$ cat src/rtl/mips_multicycle_ctrl_v2_if.sv
// ============================================================================
// Module   : mips_multicycle_ctrl_v2_if
// Brief    : Control/status bundle between the multicycle controller and datapath.
// Revision : 1.0
// ============================================================================
`default_nettype none

interface mips_multicycle_ctrl_v2_if #(
    parameter int CNT_W = 16
);
    logic             Run;
    logic             Step_btn;
    logic [5:0]       Opcode;
    logic             Mem_Ready;

    logic [3:0]       State_Out;
    logic             Read_reg;
    logic             IorD_Out;
    logic             AluSrcA_Out;
    logic             IRWrite_Out;
    logic             PCWrite_Out;
    logic             RegWrite_Out;
    logic             MemWrite_Out;
    logic             Branch_Out;
    logic             BranchNe_Out;
    logic             ZeroExt_Out;
    logic [1:0]       AluSrcB_Out;
    logic [1:0]       PCSrc_Out;
    logic [1:0]       RegDest_Out;
    logic [1:0]       MemtoReg_Out;
    logic [2:0]       ALUOp_Out;
    logic             Halted;
    logic             Illegal_Opcode;
    logic [CNT_W-1:0] Cycle_Count;
    logic [CNT_W-1:0] Instr_Count;

    modport master (
        input  Run, Step_btn, Opcode, Mem_Ready,
        output State_Out, Read_reg, IorD_Out, AluSrcA_Out, IRWrite_Out, PCWrite_Out,
               RegWrite_Out, MemWrite_Out, Branch_Out, BranchNe_Out, ZeroExt_Out,
               AluSrcB_Out, PCSrc_Out, RegDest_Out, MemtoReg_Out, ALUOp_Out,
               Halted, Illegal_Opcode, Cycle_Count, Instr_Count
    );

    modport slave (
        output Run, Step_btn, Opcode, Mem_Ready,
        input  State_Out, Read_reg, IorD_Out, AluSrcA_Out, IRWrite_Out, PCWrite_Out,
               RegWrite_Out, MemWrite_Out, Branch_Out, BranchNe_Out, ZeroExt_Out,
               AluSrcB_Out, PCSrc_Out, RegDest_Out, MemtoReg_Out, ALUOp_Out,
               Halted, Illegal_Opcode, Cycle_Count, Instr_Count
    );
endinterface

`default_nettype wire

$ cat src/rtl/mips_multicycle_ctrl_v2.sv
// ============================================================================
// Module   : mips_multicycle_ctrl_v2
// Brief    : Multicycle MIPS main controller with run/step, memory handshake,
//            illegal-opcode halt and cycle/instruction counters.
// Revision : 1.0
// ============================================================================
`default_nettype none

module mips_multicycle_ctrl_v2 #(
    parameter int CNT_W         = 16,
    parameter bit MEM_HANDSHAKE = 1'b1
) (
    input  wire logic                   clk,
    input  wire logic                   Reset_n,
    mips_multicycle_ctrl_v2_if.master   bus
);
    typedef enum logic [3:0] {
        FETCH     = 4'd0,
        DECODE    = 4'd1,
        MEMADR    = 4'd2,
        MEMREAD   = 4'd3,
        MEMWB     = 4'd4,
        MEMWRITE  = 4'd5,
        EXECUTE   = 4'd6,
        ALUWB     = 4'd7,
        BRANCH    = 4'd8,
        IMMEXEC   = 4'd9,
        IMMWB     = 4'd10,
        JUMP      = 4'd11,
        STEP_WAIT = 4'd12,
        JAL       = 4'd13,
        HALT      = 4'd14
    } state_t;

    localparam logic [5:0] OP_RTYPE = 6'b000000;
    localparam logic [5:0] OP_J     = 6'b000010;
    localparam logic [5:0] OP_JAL   = 6'b000011;
    localparam logic [5:0] OP_BEQ   = 6'b000100;
    localparam logic [5:0] OP_BNE   = 6'b000101;
    localparam logic [5:0] OP_ADDI  = 6'b001000;
    localparam logic [5:0] OP_SLTI  = 6'b001010;
    localparam logic [5:0] OP_ANDI  = 6'b001100;
    localparam logic [5:0] OP_ORI   = 6'b001101;
    localparam logic [5:0] OP_LW    = 6'b100011;
    localparam logic [5:0] OP_SW    = 6'b101011;

    state_t           state;
    state_t           next_state;
    logic             rdy;
    logic             term_exit;
    logic             decode_illegal;
    logic             step_sync1;
    logic             step_sync2;
    logic             step_prev;
    logic             step_pulse;
    logic             illegal;
    logic [CNT_W-1:0] cycle_cnt;
    logic [CNT_W-1:0] instr_cnt;

    generate
        if (MEM_HANDSHAKE) begin : g_handshake
            assign rdy = bus.Mem_Ready;
        end else begin : g_no_handshake
            assign rdy = 1'b1;
        end
    endgenerate

    assign step_pulse = step_sync2 & ~step_prev;

    always_ff @(posedge clk or negedge Reset_n) begin
        if (!Reset_n) begin
            state <= STEP_WAIT;
        end else begin
            state <= next_state;
        end
    end

    always_comb begin
        next_state        = state;
        term_exit         = 1'b0;
        decode_illegal    = 1'b0;
        bus.Read_reg      = 1'b0;
        bus.IorD_Out      = 1'b0;
        bus.AluSrcA_Out   = 1'b0;
        bus.IRWrite_Out   = 1'b0;
        bus.PCWrite_Out   = 1'b0;
        bus.RegWrite_Out  = 1'b0;
        bus.MemWrite_Out  = 1'b0;
        bus.Branch_Out    = 1'b0;
        bus.BranchNe_Out  = 1'b0;
        bus.ZeroExt_Out   = 1'b0;
        bus.AluSrcB_Out   = 2'b00;
        bus.PCSrc_Out     = 2'b00;
        bus.RegDest_Out   = 2'b00;
        bus.MemtoReg_Out  = 2'b00;
        bus.ALUOp_Out     = 3'b000;
        bus.Halted        = 1'b0;
        case (state)
            FETCH: begin
                bus.AluSrcB_Out = 2'b01;
                bus.IRWrite_Out = rdy;
                bus.PCWrite_Out = rdy;
                if (rdy) next_state = DECODE;
            end
            DECODE: begin
                bus.AluSrcB_Out = 2'b11;
                case (bus.Opcode)
                    OP_LW, OP_SW:                      next_state = MEMADR;
                    OP_RTYPE:                          next_state = EXECUTE;
                    OP_BEQ, OP_BNE:                    next_state = BRANCH;
                    OP_ADDI, OP_ANDI, OP_ORI, OP_SLTI: next_state = IMMEXEC;
                    OP_J:                              next_state = JUMP;
                    OP_JAL:                            next_state = JAL;
                    default: begin
                        next_state     = HALT;
                        decode_illegal = 1'b1;
                    end
                endcase
            end
            MEMADR: begin
                bus.AluSrcA_Out = 1'b1;
                bus.AluSrcB_Out = 2'b10;
                next_state      = (bus.Opcode == OP_LW) ? MEMREAD : MEMWRITE;
            end
            MEMREAD: begin
                bus.IorD_Out = 1'b1;
                if (rdy) next_state = MEMWB;
            end
            MEMWB: begin
                bus.RegWrite_Out = 1'b1;
                bus.MemtoReg_Out = 2'b01;
                term_exit        = 1'b1;
            end
            MEMWRITE: begin
                bus.IorD_Out     = 1'b1;
                bus.MemWrite_Out = 1'b1;
                term_exit        = rdy;
            end
            EXECUTE: begin
                bus.AluSrcA_Out = 1'b1;
                bus.ALUOp_Out   = 3'b010;
                next_state      = ALUWB;
            end
            ALUWB: begin
                bus.RegDest_Out  = 2'b01;
                bus.RegWrite_Out = 1'b1;
                term_exit        = 1'b1;
            end
            BRANCH: begin
                bus.AluSrcA_Out  = 1'b1;
                bus.ALUOp_Out    = 3'b001;
                bus.PCSrc_Out    = 2'b01;
                bus.Branch_Out   = (bus.Opcode == OP_BEQ);
                bus.BranchNe_Out = (bus.Opcode == OP_BNE);
                term_exit        = 1'b1;
            end
            IMMEXEC: begin
                bus.AluSrcA_Out = 1'b1;
                bus.AluSrcB_Out = 2'b10;
                case (bus.Opcode)
                    OP_ANDI: bus.ALUOp_Out = 3'b011;
                    OP_ORI:  bus.ALUOp_Out = 3'b100;
                    OP_SLTI: bus.ALUOp_Out = 3'b101;
                    default: bus.ALUOp_Out = 3'b000;
                endcase
                bus.ZeroExt_Out = (bus.Opcode == OP_ANDI) || (bus.Opcode == OP_ORI);
                next_state      = IMMWB;
            end
            IMMWB: begin
                bus.RegWrite_Out = 1'b1;
                term_exit        = 1'b1;
            end
            JUMP: begin
                bus.PCSrc_Out   = 2'b10;
                bus.PCWrite_Out = 1'b1;
                term_exit       = 1'b1;
            end
            JAL: begin
                bus.PCSrc_Out    = 2'b10;
                bus.PCWrite_Out  = 1'b1;
                bus.RegWrite_Out = 1'b1;
                bus.RegDest_Out  = 2'b10;
                bus.MemtoReg_Out = 2'b10;
                term_exit        = 1'b1;
            end
            STEP_WAIT: begin
                bus.Read_reg = 1'b1;
                if (step_pulse || bus.Run) next_state = FETCH;
            end
            HALT: begin
                bus.Halted = 1'b1;
            end
            default: next_state = STEP_WAIT;
        endcase
        // Every terminal state shares the same run/step exit
        if (term_exit) next_state = bus.Run ? FETCH : STEP_WAIT;
    end

    always_ff @(posedge clk or negedge Reset_n) begin
        if (!Reset_n) begin
            step_sync1 <= 1'b0;
            step_sync2 <= 1'b0;
            step_prev  <= 1'b0;
            illegal    <= 1'b0;
            cycle_cnt  <= '0;
            instr_cnt  <= '0;
        end else begin
            step_sync1 <= bus.Step_btn;
            step_sync2 <= step_sync1;
            step_prev  <= step_sync2;
            illegal    <= illegal | decode_illegal;
            if (state != STEP_WAIT && state != HALT) cycle_cnt <= cycle_cnt + 1'b1;
            if (term_exit) instr_cnt <= instr_cnt + 1'b1;
        end
    end

    assign bus.State_Out      = state;
    assign bus.Illegal_Opcode = illegal;
    assign bus.Cycle_Count    = cycle_cnt;
    assign bus.Instr_Count    = instr_cnt;

endmodule

`default_nettype wire

$ cat src/flat_wrapper.sv
// flat-port wrapper written by rule: the top's interface ports become plain ports
module mips_multicycle_ctrl_v2_flat 
#(
    parameter int CNT_W         = 16,
    parameter bit MEM_HANDSHAKE = 1'b1
)
  (clk, Reset_n, bus_Run, bus_Step_btn, bus_Opcode, bus_Mem_Ready, bus_State_Out, bus_Read_reg, bus_IorD_Out, bus_AluSrcA_Out, bus_IRWrite_Out, bus_PCWrite_Out, bus_RegWrite_Out, bus_MemWrite_Out, bus_Branch_Out, bus_BranchNe_Out, bus_ZeroExt_Out, bus_AluSrcB_Out, bus_PCSrc_Out, bus_RegDest_Out, bus_MemtoReg_Out, bus_ALUOp_Out, bus_Halted, bus_Illegal_Opcode, bus_Cycle_Count, bus_Instr_Count);
  mips_multicycle_ctrl_v2_if #(.CNT_W(CNT_W)) bus_i ();
  input  wire logic clk;
  input  wire logic Reset_n;
  input wire logic [$bits(bus_i.Run)-1:0] bus_Run;
  input wire logic [$bits(bus_i.Step_btn)-1:0] bus_Step_btn;
  input wire logic [$bits(bus_i.Opcode)-1:0] bus_Opcode;
  input wire logic [$bits(bus_i.Mem_Ready)-1:0] bus_Mem_Ready;
  output wire logic [$bits(bus_i.State_Out)-1:0] bus_State_Out;
  output wire logic [$bits(bus_i.Read_reg)-1:0] bus_Read_reg;
  output wire logic [$bits(bus_i.IorD_Out)-1:0] bus_IorD_Out;
  output wire logic [$bits(bus_i.AluSrcA_Out)-1:0] bus_AluSrcA_Out;
  output wire logic [$bits(bus_i.IRWrite_Out)-1:0] bus_IRWrite_Out;
  output wire logic [$bits(bus_i.PCWrite_Out)-1:0] bus_PCWrite_Out;
  output wire logic [$bits(bus_i.RegWrite_Out)-1:0] bus_RegWrite_Out;
  output wire logic [$bits(bus_i.MemWrite_Out)-1:0] bus_MemWrite_Out;
  output wire logic [$bits(bus_i.Branch_Out)-1:0] bus_Branch_Out;
  output wire logic [$bits(bus_i.BranchNe_Out)-1:0] bus_BranchNe_Out;
  output wire logic [$bits(bus_i.ZeroExt_Out)-1:0] bus_ZeroExt_Out;
  output wire logic [$bits(bus_i.AluSrcB_Out)-1:0] bus_AluSrcB_Out;
  output wire logic [$bits(bus_i.PCSrc_Out)-1:0] bus_PCSrc_Out;
  output wire logic [$bits(bus_i.RegDest_Out)-1:0] bus_RegDest_Out;
  output wire logic [$bits(bus_i.MemtoReg_Out)-1:0] bus_MemtoReg_Out;
  output wire logic [$bits(bus_i.ALUOp_Out)-1:0] bus_ALUOp_Out;
  output wire logic [$bits(bus_i.Halted)-1:0] bus_Halted;
  output wire logic [$bits(bus_i.Illegal_Opcode)-1:0] bus_Illegal_Opcode;
  output wire logic [$bits(bus_i.Cycle_Count)-1:0] bus_Cycle_Count;
  output wire logic [$bits(bus_i.Instr_Count)-1:0] bus_Instr_Count;
  assign bus_i.Run = bus_Run;
  assign bus_i.Step_btn = bus_Step_btn;
  assign bus_i.Opcode = bus_Opcode;
  assign bus_i.Mem_Ready = bus_Mem_Ready;
  assign bus_State_Out = bus_i.State_Out;
  assign bus_Read_reg = bus_i.Read_reg;
  assign bus_IorD_Out = bus_i.IorD_Out;
  assign bus_AluSrcA_Out = bus_i.AluSrcA_Out;
  assign bus_IRWrite_Out = bus_i.IRWrite_Out;
  assign bus_PCWrite_Out = bus_i.PCWrite_Out;
  assign bus_RegWrite_Out = bus_i.RegWrite_Out;
  assign bus_MemWrite_Out = bus_i.MemWrite_Out;
  assign bus_Branch_Out = bus_i.Branch_Out;
  assign bus_BranchNe_Out = bus_i.BranchNe_Out;
  assign bus_ZeroExt_Out = bus_i.ZeroExt_Out;
  assign bus_AluSrcB_Out = bus_i.AluSrcB_Out;
  assign bus_PCSrc_Out = bus_i.PCSrc_Out;
  assign bus_RegDest_Out = bus_i.RegDest_Out;
  assign bus_MemtoReg_Out = bus_i.MemtoReg_Out;
  assign bus_ALUOp_Out = bus_i.ALUOp_Out;
  assign bus_Halted = bus_i.Halted;
  assign bus_Illegal_Opcode = bus_i.Illegal_Opcode;
  assign bus_Cycle_Count = bus_i.Cycle_Count;
  assign bus_Instr_Count = bus_i.Instr_Count;
  mips_multicycle_ctrl_v2 #(.CNT_W(CNT_W), .MEM_HANDSHAKE(MEM_HANDSHAKE)) u_core (.clk(clk), .Reset_n(Reset_n), .bus(bus_i));
endmodule
$ cat config.mk
export PLATFORM = ihp-sg13g2
export DESIGN_NAME = mips_multicycle_ctrl_v2_flat
export DESIGN_NICKNAME = d
export VERILOG_FILES = /design/src/rtl/mips_multicycle_ctrl_v2_if.sv /design/src/rtl/mips_multicycle_ctrl_v2.sv /design/src/flat_wrapper.sv
export SDC_FILE = /design/constraint.sdc
export NUM_CORES = 1
export LEC_CHECK = 0
export BUFFER_PORTS_ARGS = -buffer_cell sg13g2_buf_2
export CAP_MARGIN = 20
export CORE_MARGIN = 25
export CORE_UTILIZATION = 40
export DETAILED_ROUTE_END_ITERATION = 10
export GPL_TIMING_DRIVEN = 0
export PLACE_DENSITY = 0.7
export SLEW_MARGIN = 10
export SYNTH_ARGS = -nofsm -noshare
export SYNTH_HDL_FRONTEND = slang
export SYNTH_SLANG_ARGS = --single-unit
$ cat constraint.sdc
create_clock -name clk -period 1.25 [get_ports clk]
set_input_delay 0.1875 -clock clk [delete_from_list [all_inputs] [get_ports clk]]
set_output_delay 0.1875 -clock clk [all_outputs]
set_load 0.03 [all_outputs]
==> impl_metrics.py, run 1 <==
metrics = {
    "power_and_ir_drop": {
        "power_density_nw_per_um2": 1049,
        "ir_drop_v": 0.009318,
        "p_leak_uw": 0.2991,
    },
    "route": {
        "wl_um": 10360,
        "drt_iter0_markers": 188,
        "drt-vias-per-instance": 5.835,
        "ant_nets": 0,
        "drt-pass1-iter-count": 4,
        "remaining_drc_errors": 0,
        "num_vias": 2258,
        "wl_per_cell_um": 26.77,
    },
    "yosys": {
        "syn_area_um2": 4130,
        "ys_warn_count": 1,
        "yosysTopAreaCellShare": 0.4745,
        "synth_flop_cell": "dfrbpq_1",
        "syn_inst": 253,
        "synth_area_leaders": "dfrbpq_1 (47%), xnor2_1 (7.4%), xor2_1 (5.3%)",
        "yosysTopAreaCell": "dfrbpq_1",
        "synth_nets": 264,
        "synth_cell_types": 31,
        "ys_ff_latch": 40,
        "avgSynthCellArea_um2": 16.32,
        "ys_seq_area_frac": 0.4745,
    },
    "setup_path": {
        "slowest_delay_ps": 200,
        "path_buf_inv": 4,
        "cp_top_family": "buffers and inverters",
        "rr_endpoint": "u_core.bus.Instr_Count[13]$_DFFE_PN0P_",
        "crit_arrival_ps": 1140,
        "cp-end-kind": "output pin",
        "crit_fanout": 4,
        "path_class": "reg2out",
        "cp_data_required_time_ps": 1060,
        "rr_worst_depth": 10,
        "cp.depth": 7,
        "crit_slowest_cell": "dfrbpq_2",
        "rrSetupSlack_ps": -30,
        "cp_cell_sequence": "buf_16 > buf_16 > nor2_2 > nand2_2 > buf_2 > nor4_2 > buf_2",
        "cp-start-kind": "register",
        "rr_startpoint": "u_core.bus.State_Out[1]$_DFFE_PN0P_",
    },
    "run_status": {
        "failed_checks": "negative setup slack",
        "status": "finished, violations left",
    },
    "clocking": {
        "cts_root_buffer": "buf_4",
        "htreeDepth": 3,
        "cts_buffer_depth": 2,
        "cts_hold_buf": 0,
        "numCtsBuffers": 9,
        "insertion_delay_ps": 220,
        "cts_tree": "done",
        "clkTransAtPathRegs_ps": 40,
        "cts_sinks": 40,
    },
    "cells_and_area": {
        "drive_gt1_frac": 0.3695,
        "mostFrequentLayoutCells": "buf_2 (72), buf_1 (45), dfrbpq_1 (37), xnor2_1 (21), nand2_1 (17)",
        "final_common_cell": "buf_2",
        "diodes": 0,
        "filler_cell_count": 518,
        "num-nets-final": 393,
        "area_growth_pct": 41.17,
        "final_area_um2": 5830,
    },
    "placed_design": {
        "gp_congestion": 0.4816,
        "io_buffers": 66,
        "post_dp_cell_area_um2": 4919,
        "place_ws_ps": -350.3,
        "hpwl_um": 7303,
    },
    "floorplan": {
        "rows": 26,
        "tap_cells": 0,
        "core_area_um2": 9907,
        "die_w_um": 151.6,
        "die_area_um2": 22980,
        "die_h_um": 151.6,
        "start_util": 0.4168,
        "io_pins": 70,
    },
    "grt": {
        "grt_usage": 0.05972,
        "grt_overflow_total": 0,
        "antenna_found_initial": 0,
        "grt_pass1_vias": 2268,
        "grt_pass1_wl_um": 15590,
        "grt_max_degree": 9,
    },
    "sta": {
        "setup-tns-final_ps": -401.8,
        "fin_crit_ps": 1325,
        "rsz0062_at_grt": "true",
        "drv_fanout": 0,
        "final-hold-violation-count": 0,
        "maxSlewHeadroom": 0.8506,
        "setup_viol": 15,
        "slew_viol_final": 0,
        "fmax_mhz": 754.7,
        "hold_ws_ps": 51.30,
        "finClkSkew_ps": 3.631,
        "worst_pin_slew_ps": 374.6,
        "finalCritPeriodShare": 1.060,
        "fin_ws_ps": -74.95,
    },
    "min_path": {
        "whs_path_depth": 1,
        "hp-start": "bus_Step_btn",
        "hold_path.class": "in2reg",
        "min_to": "u_core.step_sync1$_DFF_PN0_",
    },
    "run": {
        "cap_violations": 0,
    },
}
[sequential cells by signal (all words and copies together) (netlist names)]
signal,flops
u_core.bus.Instr_Count,16
u_core.step_sync1,1
u_core.bus.Cycle_Count,16
u_core.step_sync2,1
u_core.bus.State_Out,4
u_core.step_prev,1
u_core.bus.Illegal_Opcode,1
[worst max path at each step]
| stage | start | end | slack, ps |
|---|---|---|---|
| after floorplan | u_core.bus.State_Out[1]$_DFFE_PN0P_ | bus_BranchNe_Out | -50 |
| after global placement | u_core.bus.State_Out[0]$_DFFE_PN0P_ | u_core.bus.Instr_Count[9]$_DFFE_PN0P_ | -40 |
| after detailed placement | u_core.bus.State_Out[1]$_DFFE_PN0P_ | u_core.bus.Instr_Count[8]$_DFFE_PN0P_ | -350 |
| after CTS | u_core.bus.State_Out[1]$_DFFE_PN0P_ | bus_ALUOp_Out[1] | -90 |
| after global routing | u_core.bus.State_Out[3]$_DFFE_PN1P_ | u_core.bus.Cycle_Count[15]$_DFFE_PN0P_ | -130 |
| final | u_core.bus.State_Out[1]$_DFFE_PN0P_ | bus_Branch_Out | -70 |
[cells in the mapped netlist, types with 2 or more instances]
cell type,number
a21oi_1,9
nor2b_1,4
xor2_1,15
buf_8,2
inv_1,14
nor2_1,19
nor4_1,11
buf_1,9
nor3_1,19
nor4_2,2
nand2b_1,6
nand2_1,22
xnor2_1,21
dfrbpq_1,40
nand3b_1,4
a22oi_1,3
o21ai_1,9
buf_4,2
and2_1,8
or2_1,6
nand4_1,7
and3_1,3
a21o_1,3
a221oi_1,3
nand3_1,6
[where the power goes]
group          internal, uW  switching, uW
Combinational          1320           1700
Sequential             2230            243
Clock                   327            297
[final cells by class]
type                       instances  area, um2  area share
clock buffer                      16      181.4     0.03112
inverter                          14      88.91     0.01525
timing repair buffer             120       1283      0.2200
buffer                            12      163.3     0.02801
multi-input combinational        185       2148      0.3685
sequential                        40       1965      0.3371
[logic make-up after synthesis]
| group | Yosys count | share of synthesized area |
|---|---|---|
| xor+xnor | 36 | 0.1265 |
| simple gates | 121 | 0.2724 |
| buf+inv | 28 | 0.05492 |
| flops | 40 | 0.4745 |
| mux | 1 | 0.004394 |
| compound gates | 27 | 0.06720 |
[per-stage QoR]
| stage | total power, uW | std cells | utilization |
|---|---|---|---|
| 6_report | 6113 | 387 | 0.5885 |
| 3_5_place_dp | 4822 | 338 | 0.4965 |
| 2_1_floorplan | 4013 | 253 | - |
| 3_3_place_gp | 4737 | 319 | 0.4826 |
| 5_1_grt | 6459 | 387 | 0.5885 |
| 4_1_cts | 5860 | 380 | 0.5665 |
[metal layers]
| layer | global-route usage | vias to the layer above | wire [um] |
|---|---|---|---|
| Metal1 | - | 1150 | - |
| Metal2 | 0.1705 | 1015 | 5892 |
| Metal3 | 0.07794 | 93 | 3693 |
| Metal4 | 0.001550 | 0 | 772 |
| Metal5 | 0 | - | 0 |
[what timing repair did]
item                       in CTS  in global routing
pin swaps                      13                 22
resized for setup              52                 38
setup endpoints to repair      42                 40
setup buffers                  29                 12
(Power assumes the default switching activity.)
==> run 2, diff against run 1 <==
--- a/config.mk
+++ b/config.mk
@@ -7,11 +7,13 @@
 export LEC_CHECK = 0
 export BUFFER_PORTS_ARGS = -buffer_cell sg13g2_buf_2
 export CAP_MARGIN = 20
+export CELL_PAD_IN_SITES_DETAIL_PLACEMENT = 0
+export CELL_PAD_IN_SITES_GLOBAL_PLACEMENT = 1
 export CORE_MARGIN = 25
 export CORE_UTILIZATION = 40
 export DETAILED_ROUTE_END_ITERATION = 10
 export GPL_TIMING_DRIVEN = 0
-export PLACE_DENSITY = 0.7
+export PLACE_DENSITY = 0.85
 export SLEW_MARGIN = 10
 export SYNTH_ARGS = -nofsm -noshare
 export SYNTH_HDL_FRONTEND = slang
==> run 2 against run 1 <==
  * The run still ends with negative setup slack unresolved
  * Sequential power about the same
  * Combinational power increased by 8.0%
  * Hold slack got worse by 7.2 ps
  * Global-route usage increased by 0.44 points
  * Clock skew increased by 1.4 ps
  * Setup slack got worse by 8.7 ps
  * Clock power about the same
  * Sequential share of layout area decreased by 1.5 points
  * Routed wire length increased by 11%
  * Die area unchanged
  * Non-clock buffer count increased by 20
  * Largest power group unchanged
==> impl_metrics.py, run 2 (synthesized netlist as in run 1, its figures left out) <==
metrics = {
    "run_status": {
        "status": "finished, violations left",
        "failed_checks": "negative setup slack",
    },
    "sta": {
        "fmax_mhz": 749.8,
        "slew_viol_final": 0,
        "rsz0062_at_grt": "true",
        "setup-tns-final_ps": -597.7,
        "worst_pin_slew_ps": 244.0,
        "finClkSkew_ps": 5.016,
        "final-hold-violation-count": 0,
        "fin_ws_ps": -83.66,
        "maxSlewHeadroom": 0.9027,
        "hold_ws_ps": 44.05,
        "fin_crit_ps": 1334,
        "drv_fanout": 0,
        "setup_viol": 17,
        "finalCritPeriodShare": 1.067,
    },
    "grt": {
        "grt_usage": 0.06408,
        "grt_max_degree": 9,
        "antenna_found_initial": 0,
        "grt_overflow_total": 0,
        "grt_pass1_wl_um": 16670,
        "grt_pass1_vias": 2388,
    },
    "clocking": {
        "cts_root_buffer": "buf_4",
        "htreeDepth": 3,
        "insertion_delay_ps": 230,
        "numCtsBuffers": 9,
        "cts_tree": "done",
        "cts_sinks": 40,
        "cts_buffer_depth": 2,
        "clkTransAtPathRegs_ps": 40,
    },
    "route": {
        "wl_per_cell_um": 28.22,
        "ant_nets": 0,
        "wl_um": 11490,
        "drt_iter0_markers": 215,
        "num_vias": 2404,
        "remaining_drc_errors": 0,
        "drt-vias-per-instance": 5.907,
        "drt-pass1-iter-count": 4,
    },
    "setup_path": {
        "slowest_delay_ps": 210,
        "cp_cell_sequence": "buf_16 > buf_1 > nor2b_2 > nand2_2 > buf_1 > buf_1 > buf_1 > buf_1 > buf_1 > buf_1 > a21oi_2 > or4_1",
        "crit_slowest_cell": "dfrbpq_2",
        "rr_worst_depth": 12,
        "cp-start-kind": "register",
        "cpMostUsedCell": "buf_1",
        "crit_start": "u_core.bus.State_Out[1]$_DFFE_PN0P_",
        "path_class": "reg2reg",
        "crit_fanout": 5,
        "crit_arrival_ps": 1440,
        "cp_data_required_time_ps": 1350,
        "critPathCapture": "u_core.bus.State_Out[1]$_DFFE_PN0P_",
        "cp-end-kind": "register",
        "rr_startpoint": "u_core.bus.State_Out[1]$_DFFE_PN0P_",
        "rr_endpoint": "u_core.bus.State_Out[1]$_DFFE_PN0P_",
        "rrSetupSlack_ps": -80,
    },
    "floorplan": {
        "die_area_um2": 22980,
        "tap_cells": 0,
        "start_util": 0.4168,
        "die_w_um": 151.6,
        "core_area_um2": 9907,
        "die_h_um": 151.6,
        "rows": 26,
        "io_pins": 70,
    },
    "placed_design": {
        "hpwl_um": 7575,
        "place_ws_ps": -267.4,
        "post_dp_cell_area_um2": 4919,
        "gp_congestion": 0.5040,
        "place_inst": 338,
        "io_buffers": 66,
    },
    "cells_and_area": {
        "drive_gt1_frac": 0.3636,
        "num-nets-final": 413,
        "mostFrequentLayoutCells": "buf_1 (66), buf_2 (63), dfrbpq_1 (37), buf_8 (21), xnor2_1 (21)",
        "instances_no_fill": 407,
        "final_area_um2": 6100,
        "final_common_cell": "buf_1",
        "area_growth_pct": 47.72,
        "diodes": 0,
    },
    "power_and_ir_drop": {
        "power_density_nw_per_um2": 1044,
        "p_leak_uw": 0.2902,
        "ir_drop_v": 0.01463,
    },
    "run": {
        "cap_violations": 0,
    },
    "min_path": {
        "hold_path.class": "in2reg",
    },
}
## run 2: layer usage
metal | GRT usage | share of wire | wire length [um] | up-vias
Metal5 | 0 | 0.0025 | 29 | -
Metal4 | 0 | 0.060 | 690 | 4
Metal3 | 0.09394 | 0.39 | 4498 | 103
Metal2 | 0.1713 | 0.55 | 6267 | 1095
Metal1 | - | - | - | 1202
## run 2: critical path: cells and delay by family, from the launching register on
family	cells	cell delay, ps
buffers and inverters	8	560
AOI/OAI and AO/OA	1	60
DFF	1	210
and+or+nand+nor	3	350
## run 2: per-stage QoR
step,power [uW],util
finish,6367,0.6158
detailed placement,4856,0.4965
global route,6699,0.6158
global placement,4749,0.4826
floorplan,4013,-
CTS,5990,0.5797
## run 2: report_power, final
group / switching, uW / total (uW) / internal [uW]
combinational: 1790 / 3250 / 1460
sequential: 260 / 2490 / 2230
clock: 294 / 621 / 326
total: 2350 / 6370 / 4020
## run 2: how the worst min path moves through the flow
stage	from	end	slack, ps	cells after the start
floorplan	u_core.step_sync1$_DFF_PN0_	u_core.step_sync2$_DFF_PN0_	180	0
global placement	u_core.step_sync1$_DFF_PN0_	u_core.step_sync2$_DFF_PN0_	180	0
detailed placement	u_core.step_sync1$_DFF_PN0_	u_core.step_sync2$_DFF_PN0_	180	0
CTS	bus_Step_btn	u_core.step_sync1$_DFF_PN0_	30	1
global route	bus_Step_btn	u_core.step_sync1$_DFF_PN0_	20	1
finish	bus_Step_btn	u_core.step_sync1$_DFF_PN0_	40	1
## run 2: final cells by class
class / instances / area [um2]
multi-input combinational: 185 / 2183
timing repair buffer: 141 / 1508
clock buffer: 16 / 181.4
sequential: 40 / 1965
inverter: 14 / 83.46
buffer: 11 / 179.6
fill: 489 / 3807
## run 2: timing repair
item                                    in CTS  in global routing
hold buffers                                 0                  0
gates cloned                                 0                  0
endpoints found under the hold margin        0                  0
endpoints found under the setup margin      40                 38
gates resized for setup                     64                 38
setup buffers                               38                 23
pin swaps                                   13                 24
==> run 3, diff against run 2 <==
--- a/config.mk
+++ b/config.mk
@@ -11,6 +11,7 @@
 export CELL_PAD_IN_SITES_GLOBAL_PLACEMENT = 1
 export CORE_MARGIN = 25
 export CORE_UTILIZATION = 40
+export CTS_CLUSTER_SIZE = 5
 export DETAILED_ROUTE_END_ITERATION = 10
 export GPL_TIMING_DRIVEN = 0
 export PLACE_DENSITY = 0.85
==> constraint.sdc (replaced) <==
create_clock -name clk -period 1.25 [get_ports clk]
set_input_delay 0.0625 -clock clk [delete_from_list [all_inputs] [get_ports clk]]
set_output_delay 0.0625 -clock clk [all_outputs]
set_load 0.03 [all_outputs]
==> run 3 against run 2 <==
  * The run still ends with negative setup slack unresolved
  * Power fell by 7.9%
  * Sequential share of layout area increased by 2.7 points
  * Sequential power hardly changed
  * Via count shrank 6.9%
  * Routed wire length decreased by 13%
  * Clock power shrank 3.7%
  * Flip-flop and latch count unchanged
  * Register-to-register slack improved by 110 ps
  * Maximum frequency increased by 6.6%
  * Setup slack better by 83 ps
  * Die area stayed put
  * Cell count down 7.6%
  * Critical endpoint is now bus_ALUOp_Out[1]
  * Largest cell class unchanged
  * Largest power group unchanged
==> impl_metrics.py, run 3 (synthesized netlist as in run 1, its figures left out) <==
metrics = {
    "run_status": {
        "status": "finished, violations left",
        "failed_checks": "negative setup slack",
    },
    "floorplan": {
        "core_area_um2": 9907,
        "die_w_um": 151.6,
        "die_h_um": 151.6,
        "tap_cells": 0,
        "io_pins": 70,
        "die_area_um2": 22980,
        "rows": 26,
        "start_util": 0.4168,
    },
    "sta": {
        "drv_fanout": 0,
        "finClkSkew_ps": 7.665,
        "finalCritPeriodShare": 1.001,
        "slew_viol_final": 0,
        "setup_viol": 1,
        "rsz0062_at_grt": "true",
        "fmax_mhz": 799.3,
        "fin_ws_ps": -1.103,
        "worst_pin_slew_ps": 241.2,
        "fin_crit_ps": 1251,
        "final-hold-violation-count": 0,
        "maxSlewHeadroom": 0.9038,
    },
    "setup_path": {
        "cp_top_family": "buffers and inverters",
        "rrSetupSlack_ps": 30,
        "cp_cell_sequence": "buf_8 > buf_16 > buf_16 > nor2_2 > nand2_2 > nor3_2 > a21o_2 > buf_8",
        "slowest_delay_ps": 210,
        "crit_arrival_ps": 1190,
        "path_buf_inv": 4,
        "cp_data_required_time_ps": 1190,
        "crit_fanout": 8,
        "cp-start-kind": "register",
        "cp-end-kind": "output pin",
        "crit_slowest_cell": "dfrbpq_2",
        "path_class": "reg2out",
    },
    "power_and_ir_drop": {
        "comb_power_share": 0.475,
        "p_leak_uw": 0.3046,
        "p_int_uw": 3716,
        "ir_drop_v": 0.01189,
        "power.share.clock": 0.102,
        "power.net_switching_uw": 2150,
        "switching_share": 0.3665,
        "power_density_nw_per_um2": 1042,
        "p_seq_frac": 0.423,
    },
    "clocking": {
        "cts_buffer_depth": 2,
        "cts_sinks": 40,
        "insertion_delay_ps": 230,
        "cts_root_buffer": "buf_4",
        "cts_tree": "done",
        "numCtsBuffers": 9,
        "htreeDepth": 3,
        "clkTransAtPathRegs_ps": 40,
    },
    "cells_and_area": {
        "mostFrequentLayoutCells": "buf_2 (68), buf_1 (42), dfrbpq_1 (36), xnor2_1 (21), buf_4 (18)",
        "final_common_cell": "buf_2",
        "area_growth_pct": 36.34,
        "multiInputGateArea_um2": 2126,
        "num-nets-final": 383,
        "final_util": 0.5683,
        "diodes": 0,
        "seqCellArea_um2": 1967,
        "drive_gt1_frac": 0.3484,
        "filler_cell_count": 544,
    },
    "min_path": {
        "hold_path.class": "in2reg",
    },
    "grt": {
        "grt_overflow_total": 0,
        "antenna_found_initial": 0,
        "grt_usage": 0.05611,
        "grt_pass1_wl_um": 14850,
        "grt_pass1_vias": 2246,
        "grt_max_degree": 9,
    },
    "route": {
        "num_vias": 2239,
        "drt_iter0_markers": 132,
        "wl_per_cell_um": 26.65,
        "drt-pass1-iter-count": 4,
        "wl_um": 10020,
        "ant_nets": 0,
        "remaining_drc_errors": 0,
        "drt-vias-per-instance": 5.955,
    },
    "placed_design": {
        "gp_congestion": 0.5014,
        "hpwl_um": 7408,
        "io_buffers": 66,
        "place_ws_ps": -335.5,
    },
    "run": {
        "cap_violations": 0,
    },
}
==> run 3: cell count changes in the layout (fill, tap and decap cells not counted), sizes merged <==
cell         delta
buf            -32
dlygate4sd3     +1
==> run 3: power groups by stage <==
stage	combinational, uW	sequential (uW)	clock [uW]
2_1_floorplan	1290	2720	0
3_3_place_gp	2270	2470	0
3_5_place_dp	2340	2480	0
4_1_cts	2540	2480	611
5_1_grt	3020	2530	660
6_report	2790	2480	598
==> run 3: path summary, 6_finish.rpt <==
| path | cells past startpoint | to | startpoint |
|---|---|---|---|
| min reg2reg | 0 | u_core.step_sync2$_DFF_PN0_ | u_core.step_sync1$_DFF_PN0_ |
| min in group asynchronous | 2 | u_core.step_prev$_DFF_PN0_ | Reset_n |
| max reg2reg | 8 | u_core.bus.Instr_Count[5]$_DFFE_PN0P_ | u_core.bus.State_Out[2]$_DFFE_PN1P_ |
| max in group asynchronous | 3 | u_core.bus.Instr_Count[6]$_DFFE_PN0P_ | Reset_n |
| min | 3 | u_core.bus.State_Out[2]$_DFFE_PN1P_ | bus_Run |
| max | 8 | bus_ALUOp_Out[1] | u_core.bus.State_Out[1]$_DFFE_PN0P_ |
==> run 3: worst register-to-register path: stages (launching register included) <==
cell and delay [ps]:
dfrbpq_2 210, inv_1 60, buf_2 140, a21oi_2 50
or3_1 190, buf_8 100, buf_16 80, nor4_2 120
xor2_1 140
==> run 3: repair_timing <==
action | CTS | global route
hold buffers | 1 | 0
gates resized for setup | 33 | 26
setup buffers | 6 | 18
pin swaps | 10 | 19
hold endpoints to repair | 1 | 0
setup endpoints to repair | 40 | 27
==> run 3: layout make-up <==
type | instances | share of cell area
multi-input cells | 185 | 0.3777
flip-flops and latches | 40 | 0.3493
repair buffers | 109 | 0.1959
plain buffers | 13 | 0.03126
clock buffers | 15 | 0.03094
inverters | 14 | 0.01482
==> run 3: stage by stage <==
stage | total power (uW) | cells | area (um2) | hold WS (ps) | TNS [ps]
finish | 5867 | 376 | 5630 | 82.75 | -1.103
global route | 6205 | 376 | 5630 | 77.02 | -612.2
CTS | 5628 | 359 | 5296 | 73.15 | 0
detailed placement | 4828 | 338 | 4912 | 154.4 | -4055
global placement | 4742 | 319 | 4774 | 154.5 | -79.86
floorplan | 4004 | 253 | 4175 | 94.73 | 0
==> run 3: metal layers <==
layer / routed length (um) / track usage / share of wire
Metal3: 4201 / 0.08661 / 0.42
Metal5: 0 / 0 / 0
Metal4: 390 / 0.0007749 / 0.039
Metal2: 5429 / 0.1435 / 0.54
